===== config.mk =====
export PLATFORM = asap7
export DESIGN_NAME = rob
export DESIGN_NICKNAME = d
export VERILOG_FILES = /design/src/rtl/rob_pkg.sv /design/src/rtl/rob.sv
export SDC_FILE = /design/constraint.sdc
export NUM_CORES = 1
export LEC_CHECK = 0
export BUFFER_PORTS_ARGS = -buffer_cell BUFx4_ASAP7_75t_R
export CAP_MARGIN = 20
export CORE_MARGIN = 1
export CORE_UTILIZATION = 50
export CORNER = TC
export CTS_CLUSTER_DIAMETER = 20
export CTS_CLUSTER_SIZE = 10
export DETAILED_ROUTE_END_ITERATION = 16
export HOLD_SLACK_MARGIN = 3.0
export PLACE_DENSITY = 0.72
export SLEW_MARGIN = 20
export SYNTH_ARGS = -nofsm -noshare
export SYNTH_HDL_FRONTEND = slang
export SYNTH_SLANG_ARGS = --single-unit

===== constraint.sdc =====
# times in ps, capacitances in fF
create_clock -name clk -period 480 [get_ports clk]
set_clock_uncertainty 10 [all_clocks]
set_input_delay 48 -clock clk [delete_from_list [all_inputs] [get_ports clk]]
set_output_delay 48 -clock clk [all_outputs]
set_load 2 [all_outputs]

===== src/rtl/rob_pkg.sv =====
// rob_pkg: opcode constants and the reorder-buffer entry layout
package rob_pkg;
  localparam logic [6:0] OP_BR    = 7'b1100011;
  localparam logic [6:0] OP_STORE = 7'b0100011;
  typedef struct packed {
    logic        valid;
    logic        ready;
    logic        reg_write;
    logic [4:0]  rd_s;
    logic [31:0] value;
    logic        mispredict;
    logic [31:0] target;
  } rob_entry_t;
endpackage


===== src/rtl/rob.sv =====
// rob: circular reorder buffer with in-order commit, flush and operand forwarding
module rob
  import rob_pkg::*;
#(
  parameter int ROB_DEPTH = 4,
  localparam int IDX = $clog2(ROB_DEPTH)
) (
  input  logic           clk,
  input  logic           rst,
  input  logic           issue_valid,
  output logic           issue_ready,
  input  logic [6:0]     issue_opcode,
  input  logic [4:0]     issue_rd_s,
  output logic [IDX-1:0] issue_rob,
  input  logic           cdb_valid,
  input  logic [IDX-1:0] cdb_rob,
  input  logic [31:0]    cdb_rd_v,
  input  logic           cdb_mispredict,
  input  logic [31:0]    cdb_target,
  input  logic [IDX-1:0] rs1_rob,
  input  logic [IDX-1:0] rs2_rob,
  output logic           rs1_rob_ready,
  output logic           rs2_rob_ready,
  output logic [31:0]    rs1_rob_v,
  output logic [31:0]    rs2_rob_v,
  output logic           commit_reg_write,
  output logic [4:0]     commit_rd_s,
  output logic [31:0]    commit_rd_v,
  output logic [IDX-1:0] commit_rob,
  output logic           flush,
  output logic [31:0]    flush_pc
);
  rob_entry_t     ents [ROB_DEPTH];
  logic [IDX:0]   head, tail;
  logic [IDX-1:0] hi, ti;
  rob_entry_t     he;
  logic           full, empty, head_go, hit1, hit2;
  assign hi    = head[IDX-1:0];
  assign ti    = tail[IDX-1:0];
  assign he    = ents[hi];
  assign empty = head == tail;
  assign full  = (hi == ti) && (head[IDX] != tail[IDX]);
  assign head_go     = !empty && he.valid && he.ready;
  assign issue_ready = !full && !flush;
  assign issue_rob   = ti;
  assign commit_reg_write = head_go && he.reg_write;
  assign commit_rd_s      = head_go ? he.rd_s : '0;
  assign commit_rd_v      = head_go ? he.value : '0;
  assign commit_rob       = hi;
  assign flush            = head_go && he.mispredict;
  assign flush_pc         = flush ? he.target : '0;
  // A result on the CDB this cycle is forwarded ahead of the stored value
  assign hit1 = cdb_valid && cdb_rob == rs1_rob && ents[rs1_rob].valid;
  assign hit2 = cdb_valid && cdb_rob == rs2_rob && ents[rs2_rob].valid;
  assign rs1_rob_ready = hit1 || (ents[rs1_rob].valid && ents[rs1_rob].ready);
  assign rs2_rob_ready = hit2 || (ents[rs2_rob].valid && ents[rs2_rob].ready);
  assign rs1_rob_v = hit1 ? cdb_rd_v : rs1_rob_ready ? ents[rs1_rob].value : '0;
  assign rs2_rob_v = hit2 ? cdb_rd_v : rs2_rob_ready ? ents[rs2_rob].value : '0;
  // Allocate at tail, capture CDB results, retire head; flush wipes everything
  always_ff @(posedge clk) begin
    if (rst || flush) begin
      head <= '0;
      tail <= '0;
      for (int i = 0; i < ROB_DEPTH; i++) ents[i] <= '0;
    end else begin
      if (issue_valid && issue_ready) begin
        ents[ti].valid      <= 1'b1;
        ents[ti].ready      <= 1'b0;
        ents[ti].reg_write  <= issue_rd_s != '0 && issue_opcode != OP_BR && issue_opcode != OP_STORE;
        ents[ti].rd_s       <= issue_rd_s;
        ents[ti].mispredict <= 1'b0;
        tail                <= tail + 1'b1;
      end
      if (cdb_valid && ents[cdb_rob].valid) begin
        ents[cdb_rob].ready      <= 1'b1;
        ents[cdb_rob].value      <= cdb_rd_v;
        ents[cdb_rob].mispredict <= cdb_mispredict;
        ents[cdb_rob].target     <= cdb_target;
      end
      if (head_go) begin
        ents[hi].valid <= 1'b0;
        head           <= head + 1'b1;
      end
    end
  end
endmodule


==> run summary, run 1 <==
Post-Syn Instances: 1945
Yosys top cell area share: 35.9%
Yosys cell types: 31
1st-iter DRT viols: 430
Core Region: 482 µm²
critical-path maximum fanout: 48
Least-Margin Pin Slew: 167 ps
Tot GR Track Use: 12.7%
Hold Crit Class: input port to register
Hold Path Origin: cdb_mispredict
Worst Setup End Kind: primary output
footprint of the flip-flops and latches: 87.5 µm²
Clock Sinks: 300
Worst setup SP type: register
most common cell in the synthesized netlist: DFFHQNx1
Synth Register Bits: 300
switching share of power: 24.0%
vias in the first global route: 17348
M2 wire length: 2250 µm
pwr dens: 6110 nW/µm²
Final HPWL DP: 3680 µm
Remaining DRCs: 0
WL per Instance: 2.65 µm
RSZ-0062 raised after global routing: true
ANT cells: 0
clock share of power: 45.9%
TritonCTS Buffers: 35
root buf cell: BUFx8
P_int: 1.34 mW
share of cells above drive strength 1: 45.7%
crit path DAT: 414 ps
dpl cell area: 262 µm²
DIE AREA: 580 µm²
CTS tree: done
Seq/Total Area, Yosys: 35.9%
leakage: 314 nW
status: finished, final reports clean
post-DR vias/cell: 8.19
Top Layer Used: M5
final hold vios: 0
area of the multi-input gates: 130 µm²
Slew Limit Fails: 0
Port Buffers: 227
Data required, critical path: 422 ps
layout net count: 2309
Final Power: 1.76 mW
first-pass GRT wire length: 9470 µm
min Tclk post-route: 472 ps
synthesized area: 244 µm²
asr flop ratio synth: 0%
drt first pass iters: 4
GPL Wtd Cong: 0.547
Initial Utilization: 50.6%
Reg power frac: 44.0%
Fmax: 2.12 GHz
Max clock buf depth: 3
Max-slew headroom: 47.7%
fill cell count: 2470
period utilization: 98.2%
M4 Wirelength: 782 µm
Rows: 81
WL M3: 3130 µm
ANT nets after route: 0
Critical Setup Path Class: register to primary output
post-synthesis area per instance: 0.125 µm²
Final setup viols: 0
worst reg-to-reg path cell count: 8
Setup Total Neg Slack: 0 ps
worst hold path depth: 4
Max Cap Viol: 0
P_sw: 0.423 mW
pin count of the biggest net entering global routing: 141
Max rail drop VDD: 3.82 mV
H-tree depth: 2
Logic pwr share: 10.1%
top cells by count, synth: DFFHQNx1, INVx1, NAND2x1
Die Span Y: 24.1 µm
Routed WL: 6350 µm
worst skew pair latency: 95 ps
total global routing overflow: 0
Synth area leaders: DFFHQNx1, AO22x2, OA211x2
vias: 19616
Ports: 229
Die Wd: 24.1 µm
post-route cell area: 288 µm²
Synth Flop Type: DFFHQNx1
Synth area leader: DFFHQNx1
WHS: 11.3 ps
syn nets: 2032
synthesis-to-layout area growth: 18.3%
Synth Warn #: 1
clk slew on worst S/H paths: 12 ps
critical path, stage by stage, from the launching register on:
cell      delay (ps)
DFFHQNx3          82
BUFx12f           31
BUFx24            39
BUFx10            46
NAND2x1           13
OA211x2           28
OA21x2            24
BUFx4             26
routing by layer:
| metal | vias up | global-route usage (%) |
|---|---|---|
| M5 | 0 | 2.56 |
| M7 | - | 0 |
| M2 | 10665 | 29.4 |
| M6 | 0 | 0 |
| M3 | 1397 | 26.2 |
| M4 | 197 | 3.41 |
| M1 | 7357 | - |
path summary, 6_finish.rpt:
check                                              to  slack (ps)
worst max-delay path                  commit_rd_v[26]           8
worst max register to register   ents[1][9]$_DFFE_PP_          57
worst min register to register  ents[3][70]$_DFFE_PP_          43
worst min-delay path            ents[2][32]$_DFFE_PP_          11
cell usage in the layout, fill, tap and decap left out, types with 2 or more instances in the layout:
cell type,Yosys,routed
DFFHQNx1,300,297
INVx1,297,296
BUFx4,0,227
OA211x2,215,215
NAND2x1,216,214
AO22x2,210,210
AO21x1,151,151
BUFx2,147,150
AO22x1,88,88
OA21x2,79,79
NOR2x1,75,75
BUFx16f,0,34
AO32x1,31,31
BUFx3,23,25
AND2x2,20,20
OR3x1,17,17
AND3x1,16,16
OAI21x1,12,12
BUFx6f,8,12
XNOR2x2,8,8
OR2x2,6,6
BUFx8,0,6
AO211x2,4,4
OR4x1,4,4
AND4x1,4,4
NOR3x1,3,3
BUFx10,0,3
BUFx24,0,3
AOI211x1,2,2
NOR2x2,2,2
XOR2x2,2,2
NAND2x2,0,2
DFFHQNx2,0,2
CKINVDCx11,0,2
kinds of logic (layout without fill, tap and decap cells):
group	count (synthesis)	count (layout)	synth area share (%)
flip-flops	300	300	35.9
XOR/XNOR	10	10	0.658
AO/OA/AOI/OAI	795	795	39.1
buffers and inverters	475	762	11.0
AND/OR/NAND/NOR	365	365	13.3
repair_timing:
action / 4_1_cts / 5_1_grt
gates resized for setup: 5 / 12
pin swaps: 0 / 9
hold buffers: 141 / 0
setup buffers: 2 / 2
setup endpoints to repair: 34 / 52
endpoints found under the hold margin: 281 / 0
gates cloned: 0 / 6
power groups by stage:
| stage | Combinational [mW] | Sequential [mW] | Clock (mW) |
|---|---|---|---|
| after floorplan | 0.110 | 0.792 | 0 |
| after CTS | 0.177 | 0.775 | 0.811 |
| after global routing | 0.185 | 0.775 | 0.837 |
| after global placement | 0.155 | 0.793 | 0 |
| after detailed placement | 0.156 | 0.793 | 0 |
| final | 0.178 | 0.775 | 0.808 |
stage by stage:
| step | worst slack [ps] | utilization, % | instances |
|---|---|---|---|
| after global placement | 66.2 | 54.3 | 2193 |
| after floorplan | 131 | - | 1945 |
| after CTS | 0.851 | 59.1 | 2383 |
| after detailed placement | 64.4 | 54.3 | 2193 |
| final | 8.46 | 59.8 | 2394 |
| after global routing | -1.28 | 59.8 | 2394 |
registers in the layout, indices dropped and copies added, names as in the netlist, named ones only:
| name | flops |
|---|---|
| ents | 292 |
| head | 3 |
| tail | 3 |
area by class of cell:
type                            count  area share [%]
Timing Repair Buffer              418            14.3
Inverter                          297            4.51
Clock inverter                      3           0.415
Clock buffer                       44            3.87
Tap cell                          162            1.64
Sequential cell                   300            30.4
Multi-Input combinational cell   1170            44.9
No activity file was read; power rests on OpenSTA's default activity.
==> run 2, diff against run 1 <==
- CTS_CLUSTER_SIZE: 10 -> unset
- REMOVE_ABC_BUFFERS: unset -> 1
==> run 2 against run 1 <==
The run now ends with negative setup slack unresolved. Utilization shrank 0.92 points. Flip-flop and latch count is the same. Cell count shrank 0.63%. Register-to-register slack improved by 12 ps. Total power decreased by 13%. Hold slack better by 4.2 ps. Routed wire length grew 2.0%. Via count decreased by 1.1%. Global-route usage rose by 0.15 points.
==> run summary, run 2 (synthesis gave the netlist of run 1 again) <==
status: complete, but fails checks
violated checks: negative setup slack
final hold vios: 0
Setup Total Neg Slack: -153 ps
Largest Register: ents
critical-path maximum fanout: 65
Remaining DRCs: 0
layout net count: 2292
footprint of the flip-flops and latches: 87.5 µm²
worst reg2reg path startpoint: ents[1][72]$_SDFFE_PP0P_
leakage: 307 nW
root buf cell: BUFx8
post-DR vias/cell: 8.16
WL M3: 3110 µm
CTS tree: done
Fmax: 2.02 GHz
fill cell count: 2507
GPL Wtd Cong: 0.558
Critical Setup Path Class: register to primary output
Slew Limit Fails: 0
ANT cells: 0
Max-slew headroom: 36.0%
Final setup viols: 16
Max clock buf depth: 3
Tot GR Track Use: 12.8%
drt first pass iters: 4
Hold Path Origin: rst
Clock Sinks: 300
Routed WL: 6470 µm
min Tclk post-route: 494 ps
Regs by FF count: ents: 292 flops, head: 3 flops, tail: 3 flops
max reg flops: 292
DIE AREA: 580 µm²
crit path DAT: 436 ps
Port Buffers: 227
Ports: 229
worst reg-to-reg path cell count: 7
Max Cap Viol: 0
period utilization: 103%
synthesis-to-layout area growth: 16.4%
most frequent cells in the layout: DFFHQNx1, INVx1, BUFx4
pwr dens: 5410 nW/µm²
Least-Margin Pin Slew: 205 ps
Core Region: 482 µm²
Rows: 81
H-tree depth: 1
Worst setup SP type: register
vias in the first global route: 17595
commonest non-fill, non-tap cell in the layout: DFFHQNx1
clk slew on worst S/H paths: 18 ps
vias: 19402
M4 Wirelength: 689 µm
share of cells above drive strength 1: 45.3%
Die Wd: 24.1 µm
Max rail drop VDD: 4.46 mV
worst skew pair latency: 90 ps
total global routing overflow: 0
R2R Path End: ents[1][51]$_DFFE_PP_
reg2reg setup slack: 69 ps
WL per Instance: 2.72 µm
Final HPWL DP: 3880 µm
fin worst setup slack: -14.2 ps
Worst Setup End Kind: primary output
Layout Utilization: 58.9%
first-pass GRT wire length: 9590 µm
Hold Path End: ents[3][70]$_DFFE_PP_
area of the multi-input gates: 129 µm²
Initial Utilization: 50.6%
pin count of the biggest net entering global routing: 153
M2 wire length: 2470 µm
Die Span Y: 24.1 µm
Data required, critical path: 422 ps
ANT nets after route: 0
worst hold path depth: 5
TritonCTS Buffers: 18
Hold Crit Class: input port to register
RSZ-0062 raised after global routing: true
WHS: 15.5 ps
1st-iter DRT viols: 471
-- run 2: timing repair --
action | 4_1_cts | 5_1_grt
gates resized for setup | 4 | 7
setup buffers | 0 | 3
endpoints found under the hold margin | 281 | 0
endpoints found under the setup margin | 23 | 41
hold buffers | 141 | 0
gates cloned | 0 | 5
-- run 2: where the power goes --
group / internal, mW / leakage (nW) / switching, mW
sequential: 0.759 / 66.0 / 0.00865
clock: 0.322 / 11.6 / 0.268
combinational: 0.0844 / 230 / 0.0946
total: 1.16 / 307 / 0.371
-- run 2: layout make-up --
class	count	area share, %
timing repair buffer	418	14.6
clock buffer	29	2.59
tap	162	1.66
sequential	300	30.8
multi-input combinational	1170	45.6
clock inverter	3	0.0873
inverter	297	4.59
-- run 2: stage by stage --
step / power [mW] / area, µm² / cells / setup WS (ps)
detailed placement: 0.950 / 262 / 2194 / 47.1
finish: 1.54 / 284 / 2379 / -14.2
global placement: 0.949 / 262 / 2194 / 50.0
floorplan: 0.874 / 230 / 1767 / -1066
CTS: 1.54 / 280 / 2367 / 1.54
global route: 1.56 / 284 / 2379 / -3.15
-- run 2: worst max-delay path by stage --
stage	startpoint	to	slack, ps	cells past startpoint
after floorplan	register	ents[0][32]$_DFFE_PP_	-1066	6
after global placement	rs2_rob[1]	rs2_rob_v[12]	50	8
after detailed placement	rs2_rob[1]	rs2_rob_v[12]	47	8
after CTS	register	flush_pc[6]	2	7
after global routing	register	commit_rd_v[12]	-3	7
final	register	commit_rd_v[12]	-14	7
-- run 2: critical path: stages, from the launching register on --
cell and delay (ps):
DFFHQNx3 82, BUFx6f 28, BUFx24 30, BUFx24 63, NAND2x1 12, OA211x2 28
OA21x2 23, BUFx4 25
-- run 2: per-layer routing --
layer	vias to the layer above	share of wire (%)	track usage, %
M5	2	3.1	2.58
M6	0	0	0
M3	1316	48	26.2
M2	10587	38	30.9
M4	172	11	2.67
M7	-	0	0
M1	7325	-	-
